`src/rtl/l2l_bram_tx.sv`:
```
// Inter-layer BRAM write transmitter: staging FIFO feeding the next layer's input-BRAM write port.
// Build option: define L2L_TX_RELU_EN to clamp negative lanes to zero at the output register.
module l2l_bram_tx #(
    parameter int M           = 16,
    parameter int DW          = 16,
    parameter int ADDR_WIDTH  = 10,
    parameter int FRAME_WORDS = 676,
    parameter int FIFO_DEPTH  = 4,
    parameter int FINAL_PHASE = 5
) (
    input  logic                  clk,
    input  logic                  rst,
    input  logic                  start,
    input  logic                  in_valid,
    input  logic [M*DW-1:0]       in_data,
    output logic                  in_ready,
    input  logic                  dn_hold,
    output logic                  ld_out,
    output logic [ADDR_WIDTH-1:0] addr_out,
    output logic [M*DW-1:0]       data_out,
    output logic [2:0]            u_out,
    output logic                  busy,
    output logic                  frame_done,
    output logic [1:0]            dbg_state
);
    localparam int W  = M * DW;
    localparam int CW = ADDR_WIDTH + 1;
    localparam int PW = $clog2(FIFO_DEPTH);
    localparam logic [CW-1:0] FW    = CW'(FRAME_WORDS);
    localparam logic [PW:0]   DEPTH = (PW + 1)'(FIFO_DEPTH);
    localparam logic [2:0]    PHASE = 3'(FINAL_PHASE);

    typedef enum logic [1:0] {S_IDLE, S_STREAM, S_DRAIN, S_DONE} state_t;

    // Handshake: a word moves when in_valid && in_ready at a rising edge; upstream holds it otherwise.
    state_t            state_q, state_d;
    logic [CW-1:0]     acc_cnt_q, acc_cnt_d;
    logic [CW-1:0]     wr_cnt_q, wr_cnt_d;
    logic [W-1:0]      mem_q [FIFO_DEPTH];
    logic [PW-1:0]     wr_ptr_q, rd_ptr_q;
    logic [PW:0]       count_q;
    logic              ld_q;
    logic [ADDR_WIDTH-1:0] addr_q;
    logic [W-1:0]      data_q;
    logic              push, pop, fifo_full, fifo_empty, active;

    function automatic logic [W-1:0] out_word(input logic [W-1:0] w);
        logic [W-1:0] r;
        r = w;
`ifdef L2L_TX_RELU_EN
        for (int l = 0; l < M; l++) begin
            if (w[l*DW + DW - 1]) r[l*DW +: DW] = '0;
        end
`endif
        return r;
    endfunction

    always_comb begin
        state_d    = state_q;
        acc_cnt_d  = acc_cnt_q;
        wr_cnt_d   = wr_cnt_q;
        fifo_full  = (count_q == DEPTH);
        fifo_empty = (count_q == '0);
        active     = (state_q == S_STREAM) || (state_q == S_DRAIN);
        in_ready   = (state_q == S_STREAM) && !fifo_full && (acc_cnt_q < FW);
        push       = in_valid && in_ready;
        pop        = active && !fifo_empty && !dn_hold && (wr_cnt_q < FW);
        if (push) acc_cnt_d = acc_cnt_q + CW'(1);
        if (pop)  wr_cnt_d  = wr_cnt_q + CW'(1);
        case (state_q)
            S_IDLE: begin
                if (start) begin
                    state_d   = S_STREAM;
                    acc_cnt_d = '0;
                    wr_cnt_d  = '0;
                end
            end
            S_STREAM: if (acc_cnt_q == FW) state_d = S_DRAIN;
            S_DRAIN:  if (wr_cnt_q == FW)  state_d = S_DONE;
            S_DONE:   state_d = S_IDLE;
            default:  state_d = S_IDLE;
        endcase
    end

    always_ff @(posedge clk) begin
        if (!rst) begin
            state_q   <= S_IDLE;
            acc_cnt_q <= '0;
            wr_cnt_q  <= '0;
            wr_ptr_q  <= '0;
            rd_ptr_q  <= '0;
            count_q   <= '0;
            ld_q      <= 1'b0;
            addr_q    <= '0;
            data_q    <= '0;
        end else begin
            state_q   <= state_d;
            acc_cnt_q <= acc_cnt_d;
            wr_cnt_q  <= wr_cnt_d;
            if (push) wr_ptr_q <= wr_ptr_q + PW'(1);
            if (pop)  rd_ptr_q <= rd_ptr_q + PW'(1);
            if (push && !pop)      count_q <= count_q + (PW + 1)'(1);
            else if (pop && !push) count_q <= count_q - (PW + 1)'(1);
            ld_q <= pop;
            // Address and data hold their last value between writes.
            if (pop) begin
                addr_q <= wr_cnt_q[ADDR_WIDTH-1:0];
                data_q <= out_word(mem_q[rd_ptr_q]);
            end
        end
    end

    always_ff @(posedge clk) begin
        if (push) mem_q[wr_ptr_q] <= in_data;
    end

    assign ld_out     = ld_q;
    assign addr_out   = addr_q;
    assign data_out   = data_q;
    assign u_out      = (state_q == S_IDLE) ? 3'd0 : PHASE;
    assign busy       = (state_q != S_IDLE);
    assign frame_done = (state_q == S_DONE);
    assign dbg_state  = state_q;
endmodule

```
`config.mk`:
```
export PLATFORM = ihp-sg13g2
export DESIGN_NAME = l2l_bram_tx
export DESIGN_NICKNAME = d
export VERILOG_FILES = /design/src/rtl/l2l_bram_tx.sv
export SDC_FILE = /design/constraint.sdc
export NUM_CORES = 1
export LEC_CHECK = 0
export ABC_AREA = 1
export BUFFER_PORTS_ARGS = -buffer_cell sg13g2_buf_2
export CELL_PAD_IN_SITES_DETAIL_PLACEMENT = 1
export CELL_PAD_IN_SITES_GLOBAL_PLACEMENT = 1
export CORE_ASPECT_RATIO = 0.9
export CORE_MARGIN = 20
export CORE_UTILIZATION = 43
export DETAILED_ROUTE_END_ITERATION = 8
export GPL_TIMING_DRIVEN = 0
export PLACE_DENSITY_LB_ADDON = 0.1
export SLEW_MARGIN = 20
export SYNTH_ARGS = -nofsm -noshare
export SYNTH_HDL_FRONTEND = slang
export SYNTH_SLANG_ARGS = --single-unit
```
`constraint.sdc`:
```
create_clock -name clk -period 1.45 [get_ports clk]
set_input_delay 0.3625 -clock clk [delete_from_list [all_inputs] [get_ports clk]]
set_output_delay 0.3625 -clock clk [all_outputs]
set_load 0.1 [all_outputs]
```
`ihp-sg13g2_excerpts/config.mk`:
```
# Some lines of ihp-sg13g2/config.mk
# A value set with ?= is a default, which the design's own settings replace.
export DONT_USE_CELLS += \
sg13g2_lgcp_1 \
sg13g2_sighold \
sg13g2_slgcp_1 \
sg13g2_dfrbp_2
export CORE_MARGIN ?= 17.5
export PLACE_DENSITY ?= 0.65
export MIN_ROUTING_LAYER    ?= Metal2
export MAX_ROUTING_LAYER    ?= Metal5
```
`ihp-sg13g2_excerpts/tech.lef`:
```
# Some lines of ihp-sg13g2/lef/sg13g2_tech.lef
LAYER Metal2
  TYPE ROUTING ;
  DIRECTION VERTICAL ;
  PITCH 0.48 ;
  WIDTH 0.20 ;
END Metal2
LAYER Metal3
  TYPE ROUTING ;
  DIRECTION HORIZONTAL ;
  PITCH 0.42 ;
  WIDTH 0.20 ;
END Metal3
LAYER Metal4
  TYPE ROUTING ;
  DIRECTION VERTICAL ;
  PITCH 0.48 ;
  WIDTH 0.20 ;
END Metal4
LAYER Metal5
  TYPE ROUTING ;
  DIRECTION HORIZONTAL ;
  PITCH 0.42 ;
  WIDTH 0.20 ;
END Metal5
# Some lines of ihp-sg13g2/lef/sg13g2_stdcell.lef
SITE CoreSite
  CLASS CORE ;
  SIZE 0.48 BY 3.78 ;
END CoreSite
```
`ihp-sg13g2_excerpts/setRC.tcl`:
```
# Some lines of ihp-sg13g2/setRC.tcl
# kohm/um and pF/um, for estimates until the routed wires are extracted.
set_layer_rc -layer Metal2 -resistance 2.53519E-03 -capacitance 1.69121E-04
set_layer_rc -layer Metal3 -resistance 1.54329E-03 -capacitance 1.82832E-04
set_layer_rc -layer Metal4 -resistance 6.31424E-04 -capacitance 1.66454E-04
set_layer_rc -layer Metal5 -resistance 6.84051E-04 -capacitance 8.57431E-05
set_wire_rc -signal -resistance 2.07259E-03 -capacitance 1.73072E-04
set_wire_rc -clock -resistance 2.48603E-03 -capacitance 1.44812E-04
```
`ihp-sg13g2_excerpts/cells.lib`:
```
/* Parts of the Liberty data used for synthesis and timing (excerpt, values as in the source). It
   holds, for a selection of cell families, the type with the most total area after synthesis of run
   1. It also covers part of the worst setup path after layout of run 1. Delay tables are given for
   some arcs of that path. Further tables are examples, with their first few index points only.
   Everything else is left out. */
/* ihp-sg13g2/lib/sg13g2_stdcell_typ_1p20V_25C.lib */
library (sg13g2_stdcell_typ_1p20V_25C) {
  delay_model : table_lookup;
  capacitive_load_unit (1,pf);
  leakage_power_unit : "1pW";
  time_unit : "1ns";
  voltage_unit : "1V";
  input_threshold_pct_fall : 50;
  input_threshold_pct_rise : 50;
  nom_temperature : 25;
  nom_voltage : 1.2;
  output_threshold_pct_fall : 50;
  output_threshold_pct_rise : 50;
  slew_lower_threshold_pct_fall : 20;
  slew_lower_threshold_pct_rise : 20;
  slew_upper_threshold_pct_fall : 80;
  slew_upper_threshold_pct_rise : 80;
  operating_conditions (sg13g2_stdcell_typ_1p20V_25C) {
    process : 1;
    temperature : 25;
    voltage : 1.2;
  }
  power_lut_template (POWER_7x7ds1) {
    variable_1 : input_transition_time;
    variable_2 : total_output_net_capacitance;
  }
  lu_table_template (TIMING_DELAY_7x7ds1) {
    variable_1 : input_net_transition;
    variable_2 : total_output_net_capacitance;
  }
  power_lut_template (passive_POWER_7x1ds1) {
    variable_1 : input_transition_time;
  }
  cell (sg13g2_buf_2) {
    area : 9.072;
    pin (X) {
      direction : "output";
      function : "A";
      timing () {
        related_pin : "A";
        timing_sense : positive_unate;
        timing_type : combinational;
        cell_fall (TIMING_DELAY_7x7ds1) {
          index_1 ("0.0186, 0.0966, 0.174, 0.3294, 0.6408, 1.263, 2.5074");
          index_2 ("0.001, 0.0468, 0.078, 0.1296, 0.216, 0.36, 0.6");
          values ( \
            "0.0610477, 0.122568, 0.157706, 0.215185, 0.311077, 0.470558, 0.736255", \
            "0.0973287, 0.160149, 0.195372, 0.252816, 0.348678, 0.508213, 0.773823", \
            "0.121182, 0.185907, 0.221283, 0.278717, 0.374545, 0.533945, 0.799671", \
            "0.154834, 0.224317, 0.259635, 0.317004, 0.4127, 0.572011, 0.837483", \
            "0.200369, 0.278554, 0.314848, 0.371552, 0.466412, 0.625818, 0.890958", \
            "0.25536, 0.348347, 0.386094, 0.442896, 0.537948, 0.696205, 0.961124", \
            "0.323575, 0.436744, 0.478766, 0.539276, 0.635419, 0.794093, 1.05872" \
          );
        }
      }
    }
    pin (A) {
      direction : "input";
      capacitance : 0.00261926;
    }
  }
  cell (sg13g2_dfrbpq_1) {
    area : 48.9888;
    cell_leakage_power : 510.516;
    pin (Q) {
      direction : "output";
      function : "IQ";
    }
    pin (CLK) {
      direction : "input";
      capacitance : 0.00276968;
      internal_power () {
        rise_power (passive_POWER_7x1ds1) {
          index_1 ("0.0186, 0.0966");
          values ( \
            "0.0110468, 0.0106605" \
          );
        }
      }
    }
    pin (D) {
      direction : "input";
      capacitance : 0.00141962;
    }
    pin (RESET_B) {
      direction : "input";
      capacitance : 0.00508666;
    }
    ff (IQ,IQN) {
      clear : "RESET_B'";
      clocked_on : "CLK";
      next_state : "D";
    }
  }
  cell (sg13g2_dfrbpq_2) {
    area : 50.8032;
    pin (Q) {
      direction : "output";
      function : "IQ";
      timing () {
        related_pin : "CLK";
        timing_sense : non_unate;
        timing_type : rising_edge;
        cell_fall (TIMING_DELAY_7x7ds1) {
          index_1 ("0.0186, 0.0966, 0.174, 0.3294, 0.6408, 1.263, 2.5074");
          index_2 ("0.001, 0.0468, 0.078, 0.1296, 0.216, 0.36, 0.6");
          values ( \
            "0.166796, 0.229169, 0.264228, 0.321604, 0.417295, 0.576601, 0.841756", \
            "0.204373, 0.266674, 0.301771, 0.359087, 0.454836, 0.614001, 0.879566", \
            "0.229688, 0.291984, 0.327085, 0.384473, 0.480137, 0.639458, 0.904642", \
            "0.266348, 0.328652, 0.363775, 0.42114, 0.516847, 0.676008, 0.941281", \
            "0.317347, 0.379652, 0.414753, 0.472102, 0.567793, 0.727, 0.992259", \
            "0.386113, 0.448498, 0.483598, 0.540978, 0.636648, 0.795895, 1.06114", \
            "0.47277, 0.535037, 0.570129, 0.627507, 0.723248, 0.882508, 1.14765" \
          );
        }
      }
    }
    pin (CLK) {
      direction : "input";
      capacitance : 0.00277906;
    }
    pin (D) {
      direction : "input";
      capacitance : 0.00142328;
    }
    pin (RESET_B) {
      direction : "input";
      capacitance : 0.00513072;
    }
    ff (IQ,IQN) {
      clear : "RESET_B'";
      clocked_on : "CLK";
      next_state : "D";
    }
  }
  cell (sg13g2_nand2_1) {
    area : 7.2576;
    cell_leakage_power : 81.2456;
    pin (Y) {
      direction : "output";
      function : "!(A*B)";
    }
    pin (A) {
      direction : "input";
      capacitance : 0.00288593;
    }
    pin (B) {
      direction : "input";
      capacitance : 0.00297812;
    }
  }
  cell (sg13g2_nand2_2) {
    area : 10.8864;
    pin (Y) {
      direction : "output";
      function : "!(A*B)";
      timing () {
        related_pin : "A";
        timing_sense : negative_unate;
        timing_type : combinational;
        cell_fall (TIMING_DELAY_7x7ds1) {
          index_1 ("0.0186, 0.0966, 0.174, 0.3294, 0.6408, 1.263, 2.5074");
          index_2 ("0.001, 0.0468, 0.078, 0.1296, 0.216, 0.36, 0.6");
          values ( \
            "0.027759, 0.128487, 0.194985, 0.3049, 0.488909, 0.795165, 1.30555", \
            "0.0486642, 0.169885, 0.237191, 0.347275, 0.531201, 0.837848, 1.34838", \
            "0.0604594, 0.205843, 0.277278, 0.388975, 0.572965, 0.879277, 1.39052", \
            "0.0763355, 0.262417, 0.345925, 0.467489, 0.655471, 0.962134, 1.4726", \
            "0.099341, 0.346731, 0.452737, 0.598365, 0.809961, 1.12933, 1.64114", \
            "0.131764, 0.467953, 0.607116, 0.796369, 1.05556, 1.42464, 1.97195", \
            "0.178595, 0.631576, 0.82412, 1.07624, 1.41814, 1.88283, 2.53313" \
          );
        }
      }
    }
    pin (A) {
      direction : "input";
      capacitance : 0.00559162;
    }
    pin (B) {
      direction : "input";
      capacitance : 0.00571313;
    }
  }
  cell (sg13g2_o21ai_1) {
    area : 9.072;
    cell_leakage_power : 126.64;
    pin (Y) {
      direction : "output";
      function : "!((A1+A2)*B1)";
      internal_power () {
        related_pin : "B1";
        rise_power (POWER_7x7ds1) {
          index_1 ("0.0186, 0.0966");
          index_2 ("0.001, 0.0234, 0.039");
          values ( \
            "0.00172614, 0.00224959, 0.00224182", \
            "0.00156982, 0.00200902, 0.00204874" \
          );
        }
      }
    }
    pin (A1) {
      direction : "input";
      capacitance : 0.00337155;
    }
    pin (A2) {
      direction : "input";
      capacitance : 0.0033406;
    }
    pin (B1) {
      direction : "input";
      capacitance : 0.00320963;
    }
  }
}
```
-- Word level (Yosys, flattened, before mapping)
Memory sizes are Yosys's and may differ from the RTL's. A register that Yosys moved wholly into a read port is not among the register bits.
Index checks and enable logic that the tools add are counted.
- bits in registers: 42
- RAM bits: 1024
- input bits: 261
- output and inout port bits: 275
- word-level logic and storage cells: 61
- memories: 1
- add/sub/neg operators: 6
- order comparisons: 2
- equal/unequal tests: 9
- mux-type cells: 15
- reduce and logical (&&, ||, !) cells: 20
- memories (memory ; words ; width ; read ports ; clocked after memory_dff ; write ports ; RTL line ; source):
    mem_q ; 4 ; 256 ; 1 ; 1 ; 1 ; 39 ; logic [W-1:0] mem_q [FIFO_DEPTH];
- operator list (operator ; count):
    $mux 11 ; 6
    $add 11x1->11 const B ; 2
    $eq 11x10->1 const B ; 2
    $lt 11x10->1 const B ; 2
    $mux 3 ; 3
    $logic_and 1x1->1 ; 8
    $pmux 2 s4 ; 1
    $logic_not 1->1 ; 6
    $mux 2 ; 3
    $add 2x1->2 const B ; 2
    $eq 2x2->1 const B ; 2
    $ne 2x1->1 const B ; 2
    $reduce_bool 2->1 ; 2
    $add 3x1->3 const B ; 1
    $eq 3x3->1 const B ; 1
    $logic_not 3->1 ; 1
    $reduce_and 3->1 ; 1
    $sub 3x1->3 const B ; 1
    $eq 2x1->1 const B ; 1
    $logic_not 2->1 ; 1
    $mux 1 ; 2
    $ne 2x2->1 const B ; 1
    $logic_or 1x1->1 ; 1

-- Longest topological paths before layout
Gate-level depths: netlist of run 1.
- depth in word-level cells: 9
- gate-level depth with buffers: 18

-- Worst setup path after synthesis of run 1
No wires, ideal clock.
- path kind: register to register
- start: register state_q[0], in the netlist dbg_state[0]
- end: memory mem_q[1][100] (netlist name)
- arrival: 1.942 ns
- required time: 1.324 ns
- slack: -0.619 ns
- stages on the path, launching flop included: 13
- buffers on the path: 5
- clock period less this slack: 2.069 ns
- cells stage by stage: dfrbpq_1 > nand2_1 > nor3_1 > and2_1 > nand2_1 > buf_4 > inv_2 > nand3_1 > buf_1 > buf_4 > buf_4 > buf_8 > o21ai_1
- longest elaborated chain between the ends: 6
- RTL lines (item ; RTL line ; source):
    start: declaration ; 36 ; state_t state_q, state_d;
    start signal: assignment ; 97 ; state_q <= state_d;
    $eq 2x1->1 ; 65 ; in_ready = (state_q == S_STREAM) && !fifo_full && (acc_cnt_q < FW);
    $logic_and 1x1->1 (2 in series) ; 65 ;
    named net in_ready ; 16 ; output logic in_ready,
    $logic_and 1x1->1 ; 66 ; push = in_valid && in_ready;
    $mux 1 ; 114 ; if (push) mem_q[wr_ptr_q] <= in_data;
    $mux 1 (implied by the code) ; 114 ;
    end: declaration ; 39 ;
The timed path passes the listed nets, and every way through them passes these cells.

-- Worst setup path in the final report of run 1
- start: register acc_cnt_q[3]
- end: memory mem_q[1][134] (netlist name)
- longest elaborated chain between the ends: 5
- RTL lines (item ; RTL line ; source):
    start: declaration ; 37 ; logic [CW-1:0] acc_cnt_q, acc_cnt_d;
    start signal: assignment ; 98 ; acc_cnt_q <= acc_cnt_d;
    $lt 11x10->1 ; 65 ;
    $logic_and 1x1->1 ; 65 ;
    $logic_and 1x1->1 ; 66 ;
    $mux 1 ; 114 ;
    $mux 1 (implied by the code) ; 114 ;
Every way passes these cells.

-- Use of the excerpt's cells after synthesis of run 1
- instances and area (cell type ; count ; total area (um2)):
    dfrbpq_1 ; 1322 ; 64763.2
    o21ai_1 ; 1551 ; 14070.7
    nand2_1 ; 1043 ; 7569.7
    buf_2 ; 141 ; 1279.2
    nand2_2 ; 5 ; 54.4
    other types (21) ; 2042 ; 19205.4
    all cells ; 6104 ; 106942.5

-- Cell delays on the worst setup path of the routed design of run 1
Loads are pin plus wire capacitance. Wire resistance can move a delay away from a plain table lookup.
- path kind: register to register
- launch clock arrival: 0.4264 ns
- arc by arc (cell type ; arc ; edge in and out ; wire delay to the input (ns) ; input transition (ns) ; fanout ; load (pF) ; cell delay (ns)):
    dfrbpq_2 ; CLK -> Q ; rise -> fall ; 0.0000 ; 0.0258 ; 2 ; 0.0109 ; 0.1837
    inv_2 ; A -> Y ; fall -> rise ; 0.0002 ; 0.0303 ; 1 ; 0.0075 ; 0.0302
    nand2_2 ; B -> Y ; rise -> fall ; 0.0001 ; 0.0240 ; 2 ; 0.0062 ; 0.0466
    buf_2 ; A -> X ; fall -> fall ; 0.0000 ; 0.0308 ; 1 ; 0.0085 ; 0.0769
    nand2_2 ; A -> Y ; fall -> rise ; 0.0001 ; 0.0262 ; 1 ; 0.0073 ; 0.0317
    nand2_2 ; A -> Y ; rise -> fall ; 0.0001 ; 0.0386 ; 1 ; 0.0084 ; 0.0503
    nand2_2 ; A -> Y ; fall -> rise ; 0.0001 ; 0.0396 ; 1 ; 0.0070 ; 0.0350
    nand2_2 ; A -> Y ; rise -> fall ; 0.0000 ; 0.0356 ; 1 ; 0.0074 ; 0.0469
    nand2_2 ; A -> Y ; fall -> rise ; 0.0001 ; 0.0361 ; 2 ; 0.0095 ; 0.0379
    and2_2 ; A -> X ; rise -> rise ; 0.0001 ; 0.0366 ; 2 ; 0.0097 ; 0.1052
    nand2_2 ; A -> Y ; rise -> fall ; 0.0001 ; 0.0385 ; 1 ; 0.0094 ; 0.0525
    buf_8 ; A -> X ; fall -> fall ; 0.0001 ; 0.0420 ; 4 ; 0.0439 ; 0.0891
    inv_8 ; A -> Y ; fall -> rise ; 0.0007 ; 0.0314 ; 4 ; 0.0224 ; 0.0268
    nand3_1 ; A -> Y ; rise -> fall ; 0.0005 ; 0.0208 ; 1 ; 0.0063 ; 0.0772
    buf_4 ; A -> X ; fall -> fall ; 0.0001 ; 0.0778 ; 3 ; 0.0302 ; 0.1111
    buf_16 ; A -> X ; fall -> fall ; 0.0006 ; 0.0380 ; 7 ; 0.1004 ; 0.0877
    buf_8 ; A -> X ; fall -> fall ; 0.0014 ; 0.0344 ; 1 ; 0.0384 ; 0.0831
    buf_16 ; A -> X ; fall -> fall ; 0.0021 ; 0.0296 ; 7 ; 0.1164 ; 0.0868
    buf_4 ; A -> X ; fall -> fall ; 0.0059 ; 0.0386 ; 3 ; 0.0216 ; 0.0862
    buf_4 ; A -> X ; fall -> fall ; 0.0003 ; 0.0309 ; 8 ; 0.0588 ; 0.1074
    o21ai_1 ; A2 -> Y ; fall -> rise ; 0.0017 ; 0.0591 ; 1 ; 0.0079 ; 0.1236
- arrival: 2.0166 ns
- required time: 1.7456 ns
- slack: -0.2710 ns

==> run metrics, run 1 <==
CTS Sinks=1322; gpl congestion=between 0.5 and 0.6; n_diodes=0; prevailing post-synth register cell=dfrbpq_1; first-pass GRT wire length=445 mm; Pwr Total=0.0999 W; area of the multi-input gates=34700 um^2; layer with the highest usage=Metal2; H-tree Lvls=5; post-synthesis mux area share=4.34%; critical-path cell list=inv_2 > nand2_2 > buf_2 > nand2_2 > nand2_2 > nand2_2 > nand2_2 > nand2_2 > and2_2 > nand2_2 > buf_8 > inv_8 > nand3_1 > buf_4 > buf_16 > buf_8 > buf_16 > buf_4 > buf_4 > o21ai_1; area occupied by registers=64800 um^2; ratio of cells with drive above 1 in the final layout=18.4%; period utilization=119%; failing checks=max-fanout violations, negative setup slack; core area=246000 um^2; startpoint types=flip-flop; Max VDD drop=12700 uV; Peak Freq=581 MHz; largest net degree at the start of global routing=17; post-synth top area share=around three fifths; FF+latch count, synth=about 1300; Slew Limit Fails=0; simple-gate share of the synthesized area=7.86%; vias in the first global route=54077; vias=51828; Compound-Gate Fraction of Synth Area=19.9%; Mapped Cells=6104; Post-DRT Antenna Nets=0; commonest cells in the netlist=1551 x o21ai_1, 1322 x dfrbpq_1, 1043 x nand2_1, 791 x a21oi_1, 547 x inv_1; first-pass detailed-route iteration total=6; GR Util Metal4=less than 1%; final wirelength=317 mm; count of final hold-check violations=0; GRT Metal2 Usage=33.4%; largest family of logic cells by synthesized area=compound AO/OA/AOI/OAI gates; Layout area overhead=42.8%; tap cells=0; status=finished, violations left; yosys warns=1; Die Y=513 um; Final Non-Filler Cells=8943; cell taking the most area after synthesis=dfrbpq_1; Period minus WS final=1.72 ns; Reg clk slew, reported paths=0.03 ns; critical path capture point type=flip-flop; wire length on Metal2=174 mm; fillcell total=14945; mean area per synthesized cell=17.5 um^2; Vias/cell=5.80; Worst EP arrival=2.02 ns; Crit path buffers/inverters=10; drt wl/cell=35.5 um; Netlist cell types=26; Crit-path slowest cell=dfrbpq_2; die footprint=about 290000 um^2; Root Buffer=buf_16; TritonCTS clock tree=done; Initial Util=43.4%; Worst-Margin Slew=0.469 ns; RSZ-0062 raised after global routing=true; Placement Rows=124; Slew HR=81.3%; Hold Path Class=input pin to flip-flop; Max clock buf depth=4; Ports=536; pwr/cell area=654 nW/um^2; Max Cap Viol=0; post-route DRC violation count=0; Metal4 wire length=approximately 8.3 mm; CP most frequent cell=nand2_2; delay-heaviest family, CP=buffers and inverters; top post-synthesis cells by area=dfrbpq_1 61%, o21ai_1 13%, nand2_1 7.1%; Metal3 track utilization from global routing=a little over a fifth; Leak Pwr=6310 nW; critical path class=flip-flop to flip-flop; Placed Instances=8378; gr usage total=about an eighth; Final HPWL DP=230 mm; remaining global-route overflow=0; initial antenna violation count=4; CP max stage delay=~0.18 ns; most numerous cell in the Yosys netlist=o21ai_1; Final setup viols=1270; buffers added on ports=533; Layout Nets=9199; DR WL Metal3=roughly 130 mm; Initial DRC Count=2761; max-fanout violation count=1; Syn Std Cell Area=between 100000 and 150000 um^2; sequential share of the synthesized area=roughly three fifths; Layout Skew=0.0238 ns; die width=566 um; Clk Latency, worst-skew pair=0.45 ns; cts bufs inserted=215; largest fanout on the critical path=8; xor-xnor portion of the synthesized cell area=0%; Final WS setup=-0.271 ns; Worst EP required=1.75 ns
-- worst reg2reg max path, stage delays in order, from the launching register on --
cell and delay (ns):
dfrbpq_2 0.18, inv_2 0.03, nand2_2 0.05, buf_2 0.08, nand2_2 0.03, nand2_2 0.05
nand2_2 0.04, nand2_2 0.05, nand2_2 0.04, and2_2 0.11, nand2_2 0.05, buf_8 0.09
inv_8 0.03, nand3_1 0.08, buf_4 0.11, buf_16 0.09, buf_8 0.08, buf_16 0.09
buf_4 0.09, buf_4 0.11, o21ai_1 0.13
-- cell type report --
type | instances | area share, %
buffer | 483 | 6.55
clock buffer | 222 | 6.59
inverter | 551 | 1.98
multi-input combinational | 3734 | 22.7
sequential | 1322 | 42.4
tie | 1323 | 6.29
timing repair buffer | 1308 | 13.5
-- kinds of logic (layout without fill, tap and decap cells) --
group                  count (synthesis)  in the layout
other                                  2           1323
AOI/OAI and AO/OA                   2343           2343
buffers and inverters               1046           2564
muxes                                256            256
and+or+nand+nor                     1135           1135
DFF                                 1322           1322
-- final timing paths --
path	startpoint	slack (ns)	cells after the start	end
worst max-delay path	acc_cnt_q[3]$_SDFF_PN0_	-0.27	20	mem_q[1][134]$_DFFE_PP_
worst min-delay path	in_data[1]	0.10	3	mem_q[3][1]$_DFFE_PP_
worst max register to register	acc_cnt_q[3]$_SDFF_PN0_	-0.27	20	mem_q[1][134]$_DFFE_PP_
worst min register to register	mem_q[0][26]$_DFFE_PP_	0.29	2	mem_q[0][26]$_DFFE_PP_
-- metrics by stage --
step / hold WS, ns / setup slack (ns) / TNS, ns / util (%) / cell area (um^2)
3_3_place_gp: 0.277 / -0.859 / -449.74 / 49.4 / 122000
3_5_place_dp: 0.280 / -1.11 / -786.20 / 50.7 / 125000
6_report: 0.103 / -0.271 / -198.34 / 62.1 / 153000
2_1_floorplan: 0.267 / -0.178 / -166.07 / - / 117000
4_1_cts: 0.0000709 / -0.227 / -149.59 / 60.0 / 148000
5_1_grt: 0.000289 / -0.384 / -332.86 / 62.1 / 153000
-- power by group --
group          internal (W)  switching [W]
Clock                0.0223         0.0116
Sequential           0.0548        0.00162
Combinational       0.00398        0.00566
-- flip-flops by register name, indices dropped and copies added, names as in the netlist --
| name | cells |
|---|---|
| data_out | 256 |
| ld_out | 1 |
| addr_out | 10 |
| dbg_state | 2 |
| wr_ptr_q | 2 |
| acc_cnt_q | 11 |
| rd_ptr_q | 2 |
| count_q | 3 |
| wr_cnt_q | 11 |
| mem_q | 1024 |
-- cells in the final DEF, fill, tap and decap left out --
master            n
nor3_1           19
nand2_1         980
nor4_1            3
nand3_1           7
inv_1           543
dfrbpq_1       1314
a21oi_2          18
tielo             1
buf_2           696
and2_2            1
buf_4           130
nor4_2            2
buf_1           356
buf_8           184
inv_2             5
dfrbpq_2          8
a21oi_1         773
mux2_1          256
tiehi          1322
inv_4             2
nor2b_1           3
o21ai_1        1551
inv_8             1
buf_16          515
a22oi_1           1
dlygate4sd3_1   132
nor2_2            4
nand4_1           1
nand2b_2          1
nor3_2           11
nor2_1           35
nand2_2          68
-- metal layers --
metal / part of all wire [%] / up-vias
Metal5: 0.022 / -
Metal1: - / 25914
Metal4: 2.6 / 12
Metal3: 42 / 1008
Metal2: 55 / 24894
-- repair_timing --
| action | in CTS | in global routing |
|---|---|---|
| setup endpoints to repair | 1304 | 1320 |
| pin swaps | 52 | 86 |
| setup buffers | 144 | 97 |
| hold buffers | 132 | 0 |
| hold endpoints to repair | 133 | 0 |
| resized for setup | 1193 | 366 |
(Power assumes the default switching activity.)
==> run 2: changes to the inputs <==
--- a/config.mk
+++ b/config.mk
@@ -7,11 +7,12 @@
 export LEC_CHECK = 0
 export ABC_AREA = 1
 export BUFFER_PORTS_ARGS = -buffer_cell sg13g2_buf_2
+export CAP_MARGIN = 0
 export CELL_PAD_IN_SITES_DETAIL_PLACEMENT = 1
-export CELL_PAD_IN_SITES_GLOBAL_PLACEMENT = 1
+export CELL_PAD_IN_SITES_GLOBAL_PLACEMENT = 2
 export CORE_ASPECT_RATIO = 0.9
 export CORE_MARGIN = 20
-export CORE_UTILIZATION = 43
+export CORE_UTILIZATION = 44
 export DETAILED_ROUTE_END_ITERATION = 8
 export GPL_TIMING_DRIVEN = 0
 export PLACE_DENSITY_LB_ADDON = 0.1
==> constraint.sdc (replaced) <==
create_clock -name clk -period 2.2 [get_ports clk]
set_input_delay 0.55 -clock clk [delete_from_list [all_inputs] [get_ports clk]]
set_output_delay 0.55 -clock clk [all_outputs]
set_load 0.1 [all_outputs]
==> run metrics, run 2 (synthesized netlist as in run 1, its figures left out) <==
status=finished, violations left; failing checks=max-fanout violations; core area=241000 um^2 (-1.9%); critical path capture point type=flip-flop; Hold Path Class=input pin to flip-flop; most common cell after layout, fill and taps aside=o21ai_1; buffers added on ports=533 (unchanged); wire length on Metal2=158 mm (-9.5%); Top reg by flops=mem_q; Peak Freq=493 MHz (-15%); Root Buffer=buf_16; switching share of power=18.7% (-0.25 points); Crit-path slowest cell=buf_1; largest net degree at the start of global routing=17 (unchanged); Layout area overhead=25.9%; count of final hold-check violations=0 (unchanged); ratio of cells with drive above 1 in the final layout=12.6% (-5.8 points); Layout Skew=0.0192 ns (-0.00453 ns); Crit path buffers/inverters=7 (-3); cts bufs inserted=215 (unchanged); Largest register FFs=1024 (unchanged); remaining global-route overflow=0 (unchanged); Final setup viols=0 (-100%); pwr/cell area=482 nW/um^2 (-26%); CP max stage delay=0.24 ns (+0.06 ns); Max VDD drop=13900 uV (+9.6%); max-fanout violation count=1 (unchanged); startpoint types=flip-flop; Initial Util=44.3% (+0.84 points); Ports=536 (unchanged); Initial DRC Count=2137 (-23%); Max Cap Viol=0 (unchanged); highest metal used=Metal5; die width=560 um (-1.1%); Post-DRT Antenna Nets=0 (unchanged); Pint=0.0527 W (-35%); hold_ws=0.281 ns (+0.177 ns); Placement Rows=123 (-0.81%); post-route DRC violation count=0 (unchanged); critical-path cell list=inv_1 > nand2_1 > nand2_1 > nand2_1 > nand2_1 > nand2_1 > nand2_1 > and2_1 > nand2_1 > buf_4 > nor3_1 > buf_2 > buf_8 > buf_2 > buf_2 > buf_1 > o21ai_1; H-tree Lvls=5 (unchanged); Reg clk slew, reported paths=0.02 ns (about the same); most frequent cells in the layout=1551 x o21ai_1, 1322 x dfrbpq_1, 1322 x tiehi; Worst EP arrival=2.33 ns (+0.31 ns); Layout Nets=8857 (-3.7%); Max clock buf depth=4 (unchanged); cts-stage hold buffer count=0 (-100%); CTS Sinks=1322 (unchanged); Slew HR=81.1% (-0.19 points); initial antenna violation count=11 (+7); clock power share=34.3% (+0.4 points); CP most frequent cell=nand2_1; gpl congestion=0.497 (-3.1%); die footprint=284000 um^2 (-2.1%); TritonCTS clock tree=done; Die Y=508 um (-1.1%); part of the power in combinational logic=8.5% (-1.1 points); first-pass detailed-route iteration total=5 (-1); final wirelength=291 mm (-8.2%); DP Area=124000 um^2 (-0.24%); Metal4 wire length=6.57 mm (-20%); drt wl/cell=33.9 um (-4.5%); Period minus WS final=2.03 ns (+0.307 ns); tap cells=0 (unchanged); Vias/cell=5.67 (-2.2%); Final HPWL DP=229 mm (-0.39%); first-pass GRT wire length=420 mm (-5.7%); Clk Latency, worst-skew pair=0.44 ns (about the same); vias in the first global route=52012 (-3.8%); Leak Pwr=6680 nW (+5.9%); sequential share of power=57.2% (+0.8 points); gr usage total=12.9% (-0.49 points); delay-heaviest family, CP=buffers and inverters; NetSw=0.0121 W (-36%); DR WL Metal3=127 mm (-5.7%); Worst-Margin Slew=0.474 ns (+0.00482 ns); Post-Layout Inst Area=135000 um^2 (-12%); Slew Limit Fails=0 (unchanged); Worst EP required=2.50 ns (+0.75 ns); critical path class=flip-flop to flip-flop; largest fanout on the critical path=8 (unchanged); period utilization=92.2% (-27 points); vias=48742 (-6.0%)
[run 2: changes by cell type in the layout (fill, tap and decap cells not counted), moves of 8 or more]
cell and delta:
buf_16 -293, buf_1 +245, buf_8 -170, dlygate4sd3_1 -132
nand2_1 +63, nand2_2 -63, a21oi_1 +18, a21oi_2 -18
buf_2 +17, buf_4 -9, dfrbpq_1 +8, dfrbpq_2 -8
[run 2: timing repair]
action / CTS / global route
gates resized for setup: 22 / 40
setup buffers: 0 / 2
setup endpoints to repair: 244 / 398
[run 2: cell type report]
class	count	area, um^2
inverters	551	3010
tie cells	1323	9600
diodes	1	5.44
clock buffers	222	10100
multi-input cells	3734	34300
plain buffers	494	4880
repair buffers	955	8030
flip-flops and latches	1322	64800
fillers	15785	107000
[run 2: path summary, 6_finish.rpt]
path	endpoint	startpoint	cells past startpoint	slack, ns
min	mem_q[3][92]$_DFFE_PP_	in_data[92]	3	0.28
min reg2reg	mem_q[0][23]$_DFFE_PP_	mem_q[0][23]$_DFFE_PP_	2	0.29
max	mem_q[3][58]$_DFFE_PP_	acc_cnt_q[3]$_SDFF_PN0_	17	0.17
max reg2reg	mem_q[3][58]$_DFFE_PP_	acc_cnt_q[3]$_SDFF_PN0_	17	0.17
[run 2: routing by layer]
metal / global-route usage [%] / up-vias
Metal1: - / 25167
Metal2: 31.6 / 22862
Metal3: 20.5 / 698
Metal4: 0.356 / 15
Metal5: 0 / -
[run 2: power by group through the flow]
| stage | clock [W] | combinational (W) | sequential, W |
|---|---|---|---|
| final | 0.0222 | 0.00551 | 0.0371 |
| after global routing | 0.0233 | 0.00611 | 0.0373 |
| after CTS | 0.0223 | 0.00549 | 0.0371 |
| after detailed placement | 0 | 0.00543 | 0.0373 |
| after global placement | 0 | 0.00517 | 0.0372 |
| after floorplan | 0 | 0.00306 | 0.0377 |
[run 2: tightest hold or removal path: stages]
cell     delay (ns)
buf_2          0.06
nand2_1        0.04
o21ai_1        0.04
[run 2: through the flow]
stage               TNS, ns  cells  util, %  power, W  setup slack, ns
finish                    0   8602     55.8    0.0649            0.172
floorplan                 0   7425        -    0.0407            0.131
global placement     -16.10   7958     50.3    0.0424           -0.219
global route         -0.102   8601     55.8    0.0667          -0.0187
detailed placement   -91.06   8378     51.5    0.0428           -0.543
CTS                       0   8600     55.7    0.0649          0.00206
